<file path="src/rtl/fft_uart_pkg.sv">
// Shared definitions for the FFT-frame-to-UART sequencer: state encoding,
// default header byte and the bytes-per-frame calculation.
package fft_uart_pkg;

    typedef enum logic [1:0] {
        ST_IDLE,
        ST_SEND,
        ST_WAIT_DONE
    } state_e;

    localparam logic [7:0] HEADER_BYTE_DEF = 8'hA5;

    // Header + data bytes + checksum.
    function automatic int unsigned total_bytes(input int unsigned n_words,
                                                input int unsigned word_width);
        return (n_words * word_width) / 8 + 2;
    endfunction

endpackage

</file>
<file path="src/rtl/fft_uart_streamer_if.sv">
// Signal bundle between the FFT output buffer, the frame sequencer and the
// UART transmitter. The slave modport is the sequencer's view.
interface fft_uart_streamer_if #(
    parameter int unsigned N_WORDS    = 16,
    parameter int unsigned WORD_WIDTH = 16
);
    logic                          i_frame_valid;
    logic [N_WORDS*WORD_WIDTH-1:0] i_frame_data;
    logic                          o_frame_ready;
    logic                          o_tx_start;
    logic [7:0]                    o_tx_byte;
    logic                          i_tx_busy;
    logic                          i_tx_done;
    logic                          o_busy;
    logic                          o_frame_done;

    modport slave (
        input  i_frame_valid, i_frame_data, i_tx_busy, i_tx_done,
        output o_frame_ready, o_tx_start, o_tx_byte, o_busy, o_frame_done
    );

    modport master (
        output i_frame_valid, i_frame_data, i_tx_busy, i_tx_done,
        input  o_frame_ready, o_tx_start, o_tx_byte, o_busy, o_frame_done
    );
endinterface

</file>
<file path="src/rtl/fft_uart_byte_sel.sv">
// Combinational selector of byte[index] within a frame: index 0 is the
// header, 1..NB walk the words MSB byte first, NB+1 is the checksum.
module fft_uart_byte_sel
    import fft_uart_pkg::*;
#(
    parameter int unsigned N_WORDS    = 16,
    parameter int unsigned WORD_WIDTH = 16,
    parameter int unsigned IDX_W      = 6
) (
    input  logic [N_WORDS*WORD_WIDTH-1:0] frame_i,
    input  logic [IDX_W-1:0]              index_i,
    input  logic [7:0]                    header_i,
    input  logic [7:0]                    checksum_i,
    output logic [7:0]                    byte_o
);
    localparam int unsigned TOTAL = total_bytes(N_WORDS, WORD_WIDTH);
    localparam int unsigned NB    = TOTAL - 2;
    localparam int unsigned BPW   = WORD_WIDTH / 8;

    // Map the byte index onto a bit offset in the packed frame.
    always_comb begin
        int unsigned idx;
        int unsigned k;
        int unsigned w;
        int unsigned b;
        int unsigned off;
        idx    = 32'(index_i);
        k      = 0;
        w      = 0;
        b      = 0;
        off    = 0;
        byte_o = '0;
        if (idx == 0) begin
            byte_o = header_i;
        end else if (idx == NB + 1) begin
            byte_o = checksum_i;
        end else if (idx <= NB) begin
            k      = idx - 1;
            w      = k / BPW;
            b      = k % BPW;
            off    = w * WORD_WIDTH + (BPW - 1 - b) * 8;
            byte_o = frame_i[off +: 8];
        end
    end

endmodule

</file>
<file path="src/rtl/fft_uart_streamer.sv">
// Frame sequencer: latches a full FFT frame, then feeds it to the UART
// transmitter one byte at a time as header, data (MSB byte first), checksum.
module fft_uart_streamer
    import fft_uart_pkg::*;
#(
    parameter int unsigned N_WORDS     = 16,
    parameter int unsigned WORD_WIDTH  = 16,
    parameter logic [7:0]  HEADER_BYTE = HEADER_BYTE_DEF
) (
    input logic              i_clk,
    input logic              i_rst_n,
    fft_uart_streamer_if.slave bus
);
    localparam int unsigned TOTAL = total_bytes(N_WORDS, WORD_WIDTH);
    localparam int unsigned FW    = N_WORDS * WORD_WIDTH;
    localparam int unsigned IDX_W = $clog2(TOTAL + 1);
    localparam logic [IDX_W-1:0] LAST_IDX = IDX_W'(TOTAL - 1);

    state_e           state_q, state_d;
    logic [FW-1:0]    frame_q, frame_d;
    logic [IDX_W-1:0] index_q, index_d;
    logic [7:0]       csum_q, csum_d;
    logic [7:0]       tx_byte_q, tx_byte_d;
    logic             frame_done_q, frame_done_d;
    logic             started_q, started_d;
    logic [IDX_W-1:0] sel_idx;
    logic [7:0]       sel_byte;

    // Byte to load on SEND entry: the header on acceptance, else the next index.
    always_comb begin
        sel_idx = (state_q == ST_IDLE) ? '0 : index_q + 1'b1;
    end

    fft_uart_byte_sel #(
        .N_WORDS   (N_WORDS),
        .WORD_WIDTH(WORD_WIDTH),
        .IDX_W     (IDX_W)
    ) u_byte_sel (
        .frame_i   (frame_q),
        .index_i   (sel_idx),
        .header_i  (HEADER_BYTE),
        .checksum_i(csum_q),
        .byte_o    (sel_byte)
    );

    // Next-state logic and outputs.
    // started_q separates a stale busy (transmitter still finishing an older
    // byte, e.g. after reset) from the busy that acknowledges our own start.
    always_comb begin
        state_d      = state_q;
        frame_d      = frame_q;
        index_d      = index_q;
        csum_d       = csum_q;
        tx_byte_d    = tx_byte_q;
        frame_done_d = 1'b0;
        started_d    = started_q;

        bus.o_frame_ready = (state_q == ST_IDLE);
        bus.o_busy        = (state_q != ST_IDLE);
        bus.o_tx_start    = (state_q == ST_SEND) && !bus.i_tx_busy;
        bus.o_tx_byte     = tx_byte_q;
        bus.o_frame_done  = frame_done_q;

        unique case (state_q)
            ST_IDLE: begin
                if (bus.i_frame_valid) begin
                    frame_d   = bus.i_frame_data;
                    index_d   = '0;
                    csum_d    = '0;
                    tx_byte_d = sel_byte;
                    started_d = 1'b0;
                    state_d   = ST_SEND;
                end
            end
            ST_SEND: begin
                if (!bus.i_tx_busy) begin
                    started_d = 1'b1;
                end else if (started_q) begin
                    if (index_q != '0 && index_q != LAST_IDX) begin
                        csum_d = csum_q + tx_byte_q;
                    end
                    state_d = ST_WAIT_DONE;
                end
            end
            ST_WAIT_DONE: begin
                if (bus.i_tx_done) begin
                    if (index_q == LAST_IDX) begin
                        frame_done_d = 1'b1;
                        state_d      = ST_IDLE;
                    end else begin
                        index_d   = index_q + 1'b1;
                        tx_byte_d = sel_byte;
                        started_d = 1'b0;
                        state_d   = ST_SEND;
                    end
                end
            end
            default: begin
                state_d = ST_IDLE;
            end
        endcase
    end

    // State register with synchronous active-low reset.
    always_ff @(posedge i_clk) begin
        if (!i_rst_n) begin
            state_q <= ST_IDLE;
        end else begin
            state_q <= state_d;
        end
    end

    // Control and datapath registers; a reset drops any partial frame.
    always_ff @(posedge i_clk) begin
        if (!i_rst_n) begin
            index_q      <= '0;
            csum_q       <= '0;
            tx_byte_q    <= '0;
            frame_done_q <= 1'b0;
            started_q    <= 1'b0;
        end else begin
            index_q      <= index_d;
            csum_q       <= csum_d;
            tx_byte_q    <= tx_byte_d;
            frame_done_q <= frame_done_d;
            started_q    <= started_d;
        end
    end

    // Latched frame; only rewritten on acceptance, so no reset is needed.
    always_ff @(posedge i_clk) begin
        frame_q <= frame_d;
    end

endmodule
</file>
<file path="src/flat_wrapper.sv">
// flat-port wrapper written by rule: the top's interface ports become plain ports
module fft_uart_streamer_flat import fft_uart_pkg::*;
#(
    parameter int unsigned N_WORDS     = 16,
    parameter int unsigned WORD_WIDTH  = 16,
    parameter logic [7:0]  HEADER_BYTE = HEADER_BYTE_DEF
)
  (i_clk, i_rst_n, bus_i_frame_valid, bus_i_frame_data, bus_i_tx_busy, bus_i_tx_done, bus_o_frame_ready, bus_o_tx_start, bus_o_tx_byte, bus_o_busy, bus_o_frame_done);
  fft_uart_streamer_if #(.N_WORDS(N_WORDS), .WORD_WIDTH(WORD_WIDTH)) bus_i ();
  input logic i_clk;
  input logic i_rst_n;
  input wire logic [$bits(bus_i.i_frame_valid)-1:0] bus_i_frame_valid;
  input wire logic [$bits(bus_i.i_frame_data)-1:0] bus_i_frame_data;
  input wire logic [$bits(bus_i.i_tx_busy)-1:0] bus_i_tx_busy;
  input wire logic [$bits(bus_i.i_tx_done)-1:0] bus_i_tx_done;
  output wire logic [$bits(bus_i.o_frame_ready)-1:0] bus_o_frame_ready;
  output wire logic [$bits(bus_i.o_tx_start)-1:0] bus_o_tx_start;
  output wire logic [$bits(bus_i.o_tx_byte)-1:0] bus_o_tx_byte;
  output wire logic [$bits(bus_i.o_busy)-1:0] bus_o_busy;
  output wire logic [$bits(bus_i.o_frame_done)-1:0] bus_o_frame_done;
  assign bus_i.i_frame_valid = bus_i_frame_valid;
  assign bus_i.i_frame_data = bus_i_frame_data;
  assign bus_i.i_tx_busy = bus_i_tx_busy;
  assign bus_i.i_tx_done = bus_i_tx_done;
  assign bus_o_frame_ready = bus_i.o_frame_ready;
  assign bus_o_tx_start = bus_i.o_tx_start;
  assign bus_o_tx_byte = bus_i.o_tx_byte;
  assign bus_o_busy = bus_i.o_busy;
  assign bus_o_frame_done = bus_i.o_frame_done;
  fft_uart_streamer #(.N_WORDS(N_WORDS), .WORD_WIDTH(WORD_WIDTH), .HEADER_BYTE(HEADER_BYTE)) u_core (.i_clk(i_clk), .i_rst_n(i_rst_n), .bus(bus_i));
endmodule
</file>
<file path="config.mk">
export PLATFORM = ihp-sg13g2
export DESIGN_NAME = fft_uart_streamer_flat
export DESIGN_NICKNAME = d
export VERILOG_FILES = /design/src/rtl/fft_uart_pkg.sv /design/src/rtl/fft_uart_streamer_if.sv /design/src/rtl/fft_uart_byte_sel.sv /design/src/rtl/fft_uart_streamer.sv /design/src/flat_wrapper.sv
export SDC_FILE = /design/constraint.sdc
export NUM_CORES = 1
export LEC_CHECK = 0
export BUFFER_PORTS_ARGS = -buffer_cell sg13g2_buf_4
export CAP_MARGIN = 10
export CORE_MARGIN = 20
export CORE_UTILIZATION = 35
export DETAILED_ROUTE_END_ITERATION = 7
export GPL_ROUTABILITY_DRIVEN = 0
export GPL_TIMING_DRIVEN = 0
export PLACE_DENSITY = 0.62
export SYNTH_ARGS = -nofsm -noshare
export SYNTH_HDL_FRONTEND = slang
export SYNTH_SLANG_ARGS = --single-unit
</file>
<file path="constraint.sdc">
create_clock -name i_clk -period 3.7 [get_ports i_clk]
set_clock_uncertainty 0.05 [all_clocks]
set_input_delay 0.37 -clock i_clk [delete_from_list [all_inputs] [get_ports i_clk]]
set_output_delay 0.37 -clock i_clk [all_outputs]
set_load 0.01 [all_outputs]
</file>
# Word-level counts from Yosys, hierarchy flattened
# Index checks and enable logic that the tools add are counted.
# word_totals
ff_bits	282
word_cells	71
inputBits	261
output_inout_bits	12
# op_classes
n_lt_le_gt_ge	1
add_sub_neg	5
n_mux	29
eq_ne	12
shifts	1
n_reduce_logical	16
# ops
cell	count
$shiftx 256x33->8	1
$mux 8	10
$pmux 8 s2	2
$mux 6	4
$eq 6x6->1 const B	2
$ne 2x2->1 const B	6
$pmux 6 s2	1
$add 10x5->11	1
$reduce_and 5->1	2
$add 8x8->8	1
$mux 2	4
$reduce_and 4->1	2
$sub 6x1->7 const B	1
$add 6x1->6 const B	1
$le 6x6->1 const B	1
$logic_not 6->1	1
$mux 1	6
$ne 6x6->1 const B	1
$pmux 2 s3	1
$reduce_bool 2->1	3
$reduce_bool 6->1	1
$pmux 1 s3	1
$reduce_and 3->1	1
$reduce_bool 3->1	1
other kinds (8)	9

# Longest topological paths before layout
# Gate-level depths: netlist of the first run.
# logic_depth
ltp_word	12
depth_mapped	13
mapped_depth_nobuf	9

# By module
# A second synthesis of the first run with hierarchy kept.
# hier_totals
cells_unflattened	1007
hier_area_um2	24787.6
# modules_own_cells
mod	cells_per_inst	area_each_um2	seq_area_each_um2	instances
fft_uart_streamer	767	20553.2	13814.8	1
fft_uart_byte_sel	240	4234.4	0.0	1

# Least setup slack after synthesis of the first run
# OpenSTA, ideal clock, no wires.
# synth_path
kind	register to register
from	reg u_core.state_q[1]
to	reg u_core.tx_byte_q[2], in the netlist u_core.bus.o_tx_byte[2]
synth_period_minus_slack_ps	1443
setup_slack_ps	2257
required_ps	3517
stages_incl_launch_ff	13
arrival_ps	1260
setup_ps	133
path_buffers	4
path_cell_list	dfrbpq_1 -> buf_8 -> or2_1 -> buf_8 -> inv_8 -> nor2_2 -> buf_8 -> buf_16 -> mux2_1 -> a221oi_1 -> o21ai_1 -> a221oi_1 -> a221oi_1
# synth_between
elab_chain_cells	12
word_cells_on_any_way	22
cone_classes	add/sub (3); order compare (1); eq/ne (5); shift (1); mux (8); reduce/logical (4)
# synth_rtl
element	line_no	rtl
start, declared	fft_uart_streamer.sv:19	state_e state_q, state_d;
start signal, assigned	fft_uart_streamer.sv:109	state_q <= state_d;
$logic_not 2->1	fft_uart_streamer.sv:31, fft_uart_streamer.sv:64	
$mux 6	fft_uart_streamer.sv:31	sel_idx = (state_q == ST_IDLE) ? '0 : index_q + 1'b1;
$sub 6x1->7	fft_uart_byte_sel.sv:38	k = idx - 1;
$sub 1x1->2	fft_uart_byte_sel.sv:41	off = w * WORD_WIDTH + (BPW - 1 - b) * 8;
$add 10x5->11	fft_uart_byte_sel.sv:41	
$shiftx 256x33->8	fft_uart_byte_sel.sv:42	byte_o = frame_i[off +: 8];
$mux 8	fft_uart_byte_sel.sv:37	end else if (idx <= NB) begin
$mux 8	fft_uart_byte_sel.sv:35	end else if (idx == NB + 1) begin
$mux 8	fft_uart_byte_sel.sv:33	if (idx == 0) begin
$mux 8	fft_uart_streamer.sv:87	if (index_q == LAST_IDX) begin
$mux 8	fft_uart_streamer.sv:86	if (bus.i_tx_done) begin
$pmux 8 s2	fft_uart_streamer.sv:64	unique case (state_q)
end signal, assigned	fft_uart_streamer.sv:124	tx_byte_q <= tx_byte_d;
end, declared	fft_uart_streamer.sv:23	logic [7:0] tx_byte_q, tx_byte_d;
# Parallel ways exist; a longest one is shown, timed or not. The select of a mux whose other input is x is not followed.
# A chain may end at the register's enable or synchronous reset.

# Worst setup path in the final report of the first run
# layout_path
from	reg u_core.index_q[1]
to	reg u_core.tx_byte_q[1], in the netlist u_core.bus.o_tx_byte[1]
# layout_between
elab_chain_cells	11
word_cells_on_any_way	18
cone_classes	add/sub (3); order compare (1); eq/ne (3); shift (1); mux (8); reduce/logical (2)
# layout_rtl
element	line_no	rtl
start, declared	fft_uart_streamer.sv:21	logic [IDX_W-1:0] index_q, index_d;
start signal, assigned	fft_uart_streamer.sv:122	index_q <= index_d;
$add 6x1->6	fft_uart_streamer.sv:31	
$mux 6	fft_uart_streamer.sv:31	
$sub 6x1->7	fft_uart_byte_sel.sv:38	
$add 10x5->11	fft_uart_byte_sel.sv:41	
$shiftx 256x33->8	fft_uart_byte_sel.sv:42	
$mux 8	fft_uart_byte_sel.sv:37	
$mux 8	fft_uart_byte_sel.sv:35	
$mux 8	fft_uart_byte_sel.sv:33	
$mux 8	fft_uart_streamer.sv:87	
$mux 8	fft_uart_streamer.sv:86	
$pmux 8 s2	fft_uart_streamer.sv:64	
# Parallel ways exist; a longest one is shown, timed or not. The select of a mux whose other input is x is not followed.

==> results of run 1 <==
==> sequential cells by signal, indices dropped and copies added (netlist names) <==
| register | flops |
|---|---|
| u_core.started_q | 1 |
| u_core.state_q | 2 |
| u_core.index_q | 6 |
| u_core.frame_q | 256 |
| u_core.bus.o_frame_done | 1 |
| u_core.csum_q | 8 |
| u_core.bus.o_tx_byte | 8 |
==> how the worst min path moves through the flow <==
stage,slack [ns],start,end
6_report,0.17,bus_i_frame_data[95],u_core.frame_q[95]
5_1_grt,0.13,bus_i_frame_data[87],u_core.frame_q[87]
4_1_cts,0.13,bus_i_frame_data[71],u_core.frame_q[71]
3_5_place_dp,0.26,u_core.frame_q[41],u_core.frame_q[41]
3_3_place_gp,0.25,u_core.frame_q[87],u_core.frame_q[87]
2_1_floorplan,0.23,u_core.frame_q[64],u_core.frame_q[64]
==> cell families after synthesis <==
group,count (synthesis)
AO/OA/AOI/OAI,181
XOR/XNOR,7
buffers and inverters,116
flip-flops,282
multiplexers,334
other,1
AND/OR/NAND/NOR,202
==> through the flow <==
| step | area [µm²] | setup WS [ns] | hold WS, ns |
|---|---|---|---|
| finish | 33900 | 0.685 | 0.167 |
| global route | 33900 | 0.484 | 0.126 |
| CTS | 33900 | 0.668 | 0.134 |
| detailed placement | 31800 | 0.685 | 0.258 |
| global placement | 31200 | 1.71 | 0.251 |
| floorplan | 27300 | 2.26 | 0.229 |
==> cells in the mapped netlist, drive strengths merged <==
cell type    n
and3         2
xor2         3
tiehi        1
nand3       22
a21oi       58
mux2       318
nor4         2
mux4        16
nor3        35
or3          4
a22oi       20
and2         7
inv         23
or4          1
nand2       46
nor2        38
buf         93
a221oi      38
xnor2        4
dfrbpq     282
o21ai       52
a21o        13
nand2b      16
nand4        7
or2          8
and4         3
nor2b        7
nand3b       4
==> area by class of cell <==
class                           count  area, µm²  share of cell area, %
Tie cell                          282       2050                   6.04
Inverter                           23        140                  0.412
Timing Repair Buffer              349       4510                   13.3
Buffer                             93       1090                   3.22
Multi-Input combinational cell    724      10200                   30.1
Clock buffer                       50       2070                   6.12
Sequential cell                   282      13800                   40.8
==> worst reg2reg max path: stages, from the launching register on <==
cell and delay [ns]:
dfrbpq_1 0.19, buf_8 0.09, buf_1 0.30, buf_4 0.21, buf_1 0.27, buf_2 0.19
buf_1 0.30, buf_2 0.21, buf_1 0.30, mux2_1 0.19, a22oi_1 0.14, o21ai_1 0.14
nand3_1 0.21, a21oi_1 0.10
==> metal layers <==
metal / part of all wire [%] / up-vias / wire, µm / GRT usage (%)
Metal1: - / 5402 / - / -
Metal5: 0 / - / 0 / 0
Metal3: 49 / 251 / 34800 / 17.1
Metal4: 3.0 / 0 / 2110 / 0.288
Metal2: 48 / 4862 / 34500 / 21.8
==> power breakdown <==
group	switching, mW	internal, mW
Clock	0.953	1.78
Combinational	0.433	0.618
Sequential	0.165	4.64
Total	1.55	7.04
==> cells in the final DEF, fill, tap and decap left out, types with 4 or more instances in the layout <==
cell | Yosys | routed
mux2_1 | 318 | 318
buf_4 | 13 | 285
dfrbpq_1 | 282 | 282
tiehi | 1 | 282
buf_1 | 22 | 99
a21oi_1 | 57 | 57
o21ai_1 | 52 | 52
buf_2 | 46 | 46
nand2_1 | 46 | 46
buf_16 | 2 | 43
a221oi_1 | 38 | 38
nor2_1 | 35 | 35
nor3_1 | 35 | 35
nand3_1 | 22 | 22
inv_1 | 21 | 21
a22oi_1 | 20 | 20
buf_8 | 10 | 19
mux4_1 | 16 | 16
nand2b_1 | 16 | 16
a21o_1 | 13 | 13
or2_1 | 8 | 8
and2_1 | 7 | 7
nand4_1 | 7 | 7
nor2b_1 | 6 | 6
nand3b_1 | 4 | 4
or3_1 | 4 | 4
xnor2_1 | 4 | 4
==> metrics.csv, run 1 <==
metric,value,unit
netlist_area,25300,µm²
critPathKind,register to register,
yosysWarnings,1,
nets,2061,
final.setup.tns,0,ns
cts_buffers,45,
postSynthCellCount,1123,
grt_pass1_vias,11400,
path_common_cell,buf_1,
cp-startpoint,u_core.index_q[1],
status,"complete, no violations",
port-buffer-count,272,
grt_overflow,0,
antenna_found_initial,0,
critPathLaunchType,register,
path_depth,13,
finalHoldViolations,0,
post-route-period-util,81.5,%
synthToLayoutAreaGrowth,34.1,%
p_per_area,254,nW/µm²
synth_simple_gate_area_share,7.05,%
synthMuxAreaShare,25.3,%
diodes,0,
maxSlewViolCount,0,
hold-path-cell-count,3,
max_stage_delay,0.30,ns
ctsHoldBuffers,0,
syn_avg_cell_area,22.5,µm²
synth.lib_cells_used.distinct,38,
fillers,4028,
synth_comb_area_leader,multiplexers,
layout-drive-gt1-share,22.2,%
dr.pass1.iters,5,
cts_sinks,282,
dpl.cell_count,1753,
grt_first_pass_wirelength,98300,µm
worstPathBufferInverterCount,8,
htree_levels,3,
crit_slowest_cell,buf_1,
ctsResizeCount,0,
crit_arrival,3.15,ns
dieArea,95200,µm²
cts_tree,done,
max_freq,332,MHz
endpoint_kind,register,
coreArea,71000,µm²
grt_start_max_net_pins,9,
synth_top_area_share,54.7,%
ios,273,
setup_violations,0,
final_core_util,47.7,%
drt_iter0_drc,624,
ys_ff_latch,282,
r2r_end,u_core.bus.o_tx_byte[1],
wl_per_cell,39.6,µm
clk_latency,0.32,ns
power,8.59,mW
place_hpwl,59400,µm
drv_fanout,0,
die_h,309,µm
cp_max_fo,8,
crit_end,u_core.bus.o_tx_byte[1],
rsz0062_at_grt,false,
rows,70,
track_usage,9.68,%
crit_chain,"buf_8, buf_1, buf_4, buf_1, buf_2, buf_1, buf_2, buf_1, mux2_1, a22oi_1, o21ai_1, nand3_1, a21oi_1",
cts_root_buf,buf_8,
peakVddDrop,3.76,mV
p_leak,2570,nW
seq_area_frac_synth,54.7,%
drv_cap,0,
worst-r2r-cell-count,13,
routed_wl,71400,µm
min_path_type,input port to register,
clockBufferDepth,3,
cp.required,3.84,ns
synth_top_cell_by_area,dfrbpq_1,
period_needed,3.01,ns
ant_nets,0,
via_per_inst,5.83,
maxSlewHeadroom,81.2,%
vias,10500,
fin_cells,1803,
path_delay_family,buffers and inverters,
tap_cells,0,
reg2reg_slack,0.69,ns
synth_area_leaders,"dfrbpq_1 55%, mux2_1 23%, mux4_1 2.4%",
synth_xor_area_share,0.402,%
clk_pin_slew_worst_paths,0.03,ns
worstMarginPinSlew,0.472,ns
start_util,35.6,%
drcViolationCount,0,
die_x,309,µm
synth_compound_area_share,7.67,%
postCtsSetupRepairBufs,0,
r2r-start,u_core.index_q[1],
Note: power is estimated with default switching activity, not from simulation.
==> inputs of run 2 (changes only) <==
PLACE_DENSITY = 0.64   (was 0.62)
clock period = 2.65 ns   (was 3.7 ns; I/O delays follow)
==> metrics.csv, run 2 (synthesis results as in run 1) <==
metric,value,unit
p_leak,2580,nW
cts_tree,done,
post-route-period-util,91.2,%
setup_violations,0,
p_sw_share,18.0,%
status,"complete, no violations",
seqPwrFrac,55.9,%
cts_sinks,282,
layout-drive-gt1-share,22.7,%
grt_first_pass_wirelength,99400,µm
start_util,35.6,%
drcViolationCount,0,
die_x,309,µm
rows,70,
wl_per_cell,39.8,µm
stdcell_area,33900,µm²
place_area,31800,µm²
critPathKind,register to register,
synthToLayoutAreaGrowth,34.2,%
critPathLaunchType,register,
maxSlewHeadroom,82.2,%
port-buffer-count,272,
finalHoldViolations,0,
pwr-share-comb,12.2,%
p_per_area,354,nW/µm²
net-switching-power,2.17,mW
coreArea,71000,µm²
grt_pass1_vias,11600,
grt_overflow,0,
cp_max_fo,8,
cts_root_buf,buf_8,
drv_fanout,0,
vias,10600,
final.setup.tns,0,ns
cp.required,2.79,ns
die_h,309,µm
place_hpwl,59600,µm
final_cell_mix,"318 x mux2_1, 285 x buf_4, 282 x dfrbpq_1, 282 x tiehi, 90 x buf_1",
layout_commonest_cell,mux2_1,
crit_arrival,2.56,ns
via_per_inst,5.90,
nets,2061,
reg2reg_slack,0.23,ns
tap_cells,0,
drv_cap,0,
period_needed,2.42,ns
ant_nets,0,
largest-register,u_core.frame_q,
max_freq,414,MHz
clockBufferDepth,3,
routed_wl,71700,µm
cts_buffers,45,
antenna_found_initial,0,
diodes,0,
rsz0062_at_grt,false,
internal_power,9.83,mW
dr.pass1.iters,4,
endpoint_kind,register,
ios,273,
pwr-share-clk,31.8,%
worstMarginPinSlew,0.446,ns
grt_start_max_net_pins,9,
clk_pin_slew_worst_paths,0.03,ns
peakVddDrop,6.56,mV
drt_iter0_drc,714,
track_usage,9.79,%
ctsHoldBuffers,0,
htree_levels,3,
largest_register_ffs,256,
clk_latency,0.32,ns
fillers,3970,
dieArea,95200,µm²
maxSlewViolCount,0,
postCtsSetupRepairBufs,0,
min_path_type,input port to register,
## run 2: cell count changes in the layout (fill, tap and decap cells not counted)
| cell | delta |
|---|---|
| buf_1 | -9 |
| buf_2 | +9 |
## run 2: worst paths after layout
| check | startpoint | to | cells after the start |
|---|---|---|---|
| min reg2reg | u_core.frame_q[164] | u_core.frame_q[164] | 1 |
| max reg2reg | u_core.index_q[1] | u_core.bus.o_tx_byte[3] | 13 |
| max | u_core.index_q[1] | u_core.bus.o_tx_byte[3] | 13 |
| min | bus_i_frame_data[80] | u_core.frame_q[80] | 3 |
## run 2: stage by stage
step | setup slack [ns] | hold slack, ns | utilization (%) | power, mW | std cells
6_report | 0.232 | 0.0626 | 47.7 | 12.0 | 1803
3_3_place_gp | 0.663 | 0.251 | 44.0 | 8.13 | 1676
3_5_place_dp | -0.294 | 0.253 | 44.8 | 8.22 | 1753
2_1_floorplan | 1.21 | 0.229 | - | 7.58 | 1404
5_1_grt | 0.0885 | 0.0140 | 47.7 | 12.4 | 1803
4_1_cts | 0.0213 | 0.0260 | 47.7 | 12.0 | 1803
## run 2: final cells by class
| type | instances | area (µm²) | share of cell area (%) |
|---|---|---|---|
| plain buffers | 93 | 1090 | 3.22 |
| clock buffers | 50 | 2070 | 6.11 |
| inverters | 23 | 140 | 0.412 |
| multi-input cells | 724 | 10200 | 30.1 |
| flip-flops and latches | 282 | 13800 | 40.8 |
| tie cells | 282 | 2050 | 6.04 |
| repair buffers | 349 | 4520 | 13.3 |
## run 2: metal layers
metal | vias to the layer above | global-route usage (%) | share of wire [%] | wire [µm]
Metal5 | - | 0 | 0.080 | 57
Metal4 | 8 | 0.157 | 3.2 | 2260
Metal3 | 279 | 17.2 | 48 | 34600
Metal2 | 4938 | 22.2 | 48 | 34700
Metal1 | 5407 | - | - | -
## run 2: what timing repair did
| item | in CTS | in global routing |
|---|---|---|
| endpoints found under the setup margin | 7 | 5 |
| gates resized for setup | 4 | 5 |
| endpoints found under the hold margin | 0 | 0 |
## run 2: critical path: stages (launching register included)
cell,delay [ns]
dfrbpq_1,0.19
buf_8,0.08
buf_2,0.19
buf_4,0.16
buf_2,0.18
buf_2,0.19
buf_2,0.19
buf_2,0.16
buf_2,0.19
mux2_1,0.16
a22oi_1,0.12
o21ai_1,0.13
nand3_1,0.18
a21oi_1,0.11
## run 2: power by group through the flow
stage / clock [mW] / sequential, mW / combinational [mW]
after floorplan: 0 / 6.66 / 0.919
after global placement: 0 / 6.73 / 1.40
after detailed placement: 0 / 6.75 / 1.46
after CTS: 3.85 / 6.71 / 1.48
after global routing: 4.01 / 6.76 / 1.59
final: 3.82 / 6.71 / 1.47
==> inputs of run 3 (changes only) <==
CAP_MARGIN = not set   (was 10)
REMOVE_ABC_BUFFERS = 1   (was not set)
==> metrics.csv, run 3 (synthesis results as in run 1) <==
metric,value,unit
status,"complete, no violations",
rsz0062_at_grt,false,
fillers,4048,
ctsHoldBuffers,0,
crit_arrival,2.60,ns
ios,273,
path_common_cell,buf_2,
drt_iter0_drc,459,
endpoint_kind,register,
worstPathBufferInverterCount,6,
crit_chain,"or2_2, inv_8, buf_1, buf_2, nor2_2, buf_1, buf_2, buf_2, a22oi_1, a21oi_1, or3_1, nand4_1, a21oi_1",
max_stage_delay,0.25,ns
tap_cells,0,
drv_fanout,0,
r2r_end,u_core.bus.o_tx_byte[6],
diodes,0,
die_x,309,µm
maxSlewHeadroom,68.0,%
clk_latency,0.32,ns
place_hpwl,52100,µm
pre_cts_ws,-0.852,ns
worst-r2r-cell-count,13,
place_area,31000,µm²
post-route-period-util,92.9,%
vias,10100,
max_freq,406,MHz
maxSlewViolCount,0,
p_leak,2600,nW
cp.required,2.79,ns
grt_overflow,0,
peakVddDrop,8.83,mV
dieArea,95200,µm²
wl_per_cell,36.7,µm
final_core_util,46.8,%
final_cell_mix,"318 x mux2_1, 282 x tiehi, 280 x dfrbpq_1",
cts_tree,done,
crit_slowest_cell,dfrbpq_1,
nets,2011,
antenna_found_initial,0,
largest_register_ffs,256,
cts_buffers,45,
grt_start_max_net_pins,9,
r2r-start,u_core.state_q[0],
path_delay_family,buffers and inverters,
reg2reg_slack,0.19,ns
finalHoldViolations,0,
htree_levels,3,
setup_violations,0,
drv_cap,0,
power,11.9,mW
port-buffer-count,272,
min_to,u_core.frame_q[87],
min_path_type,input port to register,
die_h,309,µm
start_util,35.6,%
grt_pass1_vias,11300,
grt_first_pass_wirelength,93000,µm
min_from,bus_i_frame_data[87],
stdcell_area,33200,µm²
critPathKind,register to register,
cp_max_fo,8,
clockBufferDepth,3,
clk_pin_slew_worst_paths,0.03,ns
cts_sinks,282,
routed_wl,64300,µm
layout_commonest_cell,mux2_1,
synthToLayoutAreaGrowth,31.6,%
ant_nets,0,
via_per_inst,5.78,
drcViolationCount,0,
rows,70,
track_usage,8.88,%
dr.pass1.iters,4,
hold-worst-slack,0.0531,ns
hold-path-cell-count,3,
critPathLaunchType,register,
cts_root_buf,buf_8,
largest-register,u_core.frame_q,
coreArea,71000,µm²
layout-drive-gt1-share,20.9,%
period_needed,2.46,ns
worstMarginPinSlew,0.801,ns
setup_slack,0.188,ns
p_per_area,358,nW/µm²
==> run 3: worst max-delay path by stage <==
stage                      startpoint                 endpoint  slack, ns  cells after the start
floorplan           u_core.state_q[1]        u_core.index_q[5]      -3.73                      8
global placement    u_core.state_q[1]        u_core.index_q[5]      -6.23                      8
detailed placement  u_core.state_q[1]  u_core.bus.o_tx_byte[7]      -0.85                     16
CTS                 u_core.index_q[0]  u_core.bus.o_tx_byte[6]      0.002                     12
global route        u_core.index_q[2]  u_core.bus.o_tx_byte[3]      0.008                     13
finish              u_core.state_q[0]  u_core.bus.o_tx_byte[6]       0.19                     13
==> run 3: worst register-to-register path: cells and delay by family, from the launching register on <==
family	cells	stage delay, ns
flops	1	0.25
compound gates	3	0.45
simple gates	4	0.60
buf+inv	6	0.97
==> run 3: repair_timing <==
item	CTS	global route
setup buffers	1	3
pin swaps	1	0
setup endpoints to repair	69	11
gates resized for setup	30	16
==> run 3: through the flow <==
step	setup TNS (ns)	instances
floorplan	-686.52	1311
global placement	-1235.86	1583
detailed placement	-8.86	1704
CTS	0	1752
global route	0	1753
finish	0	1753
==> run 3: metal layers <==
| layer | share of wire (%) | vias up | wire [µm] | global-route usage, % |
|---|---|---|---|---|
| Metal4 | 1.8 | 4 | 1160 | 0.0854 |
| Metal3 | 47 | 175 | 29900 | 15.1 |
| Metal1 | - | 5313 | - | - |
| Metal2 | 51 | 4632 | 33100 | 20.9 |
| Metal5 | 0.20 | - | 126 | 0 |
==> run 3: final cells by class <==
| cell class | count | area [µm²] | area share [%] |
|---|---|---|---|
| Inverter | 23 | 151 | 0.453 |
| Tie cell | 282 | 2050 | 6.16 |
| Clock buffer | 50 | 2070 | 6.24 |
| Timing Repair Buffer | 392 | 4920 | 14.8 |
| Multi-Input combinational cell | 724 | 10200 | 30.8 |
| Sequential cell | 282 | 13800 | 41.6 |
==> run 3: report_power, final <==
| part | switching, mW | total [mW] | internal (mW) |
|---|---|---|---|
| sequential | 0.216 | 6.70 | 6.48 |
| combinational | 0.548 | 1.37 | 0.821 |
| clock | 1.33 | 3.82 | 2.49 |
| total | 2.09 | 11.9 | 9.79 |
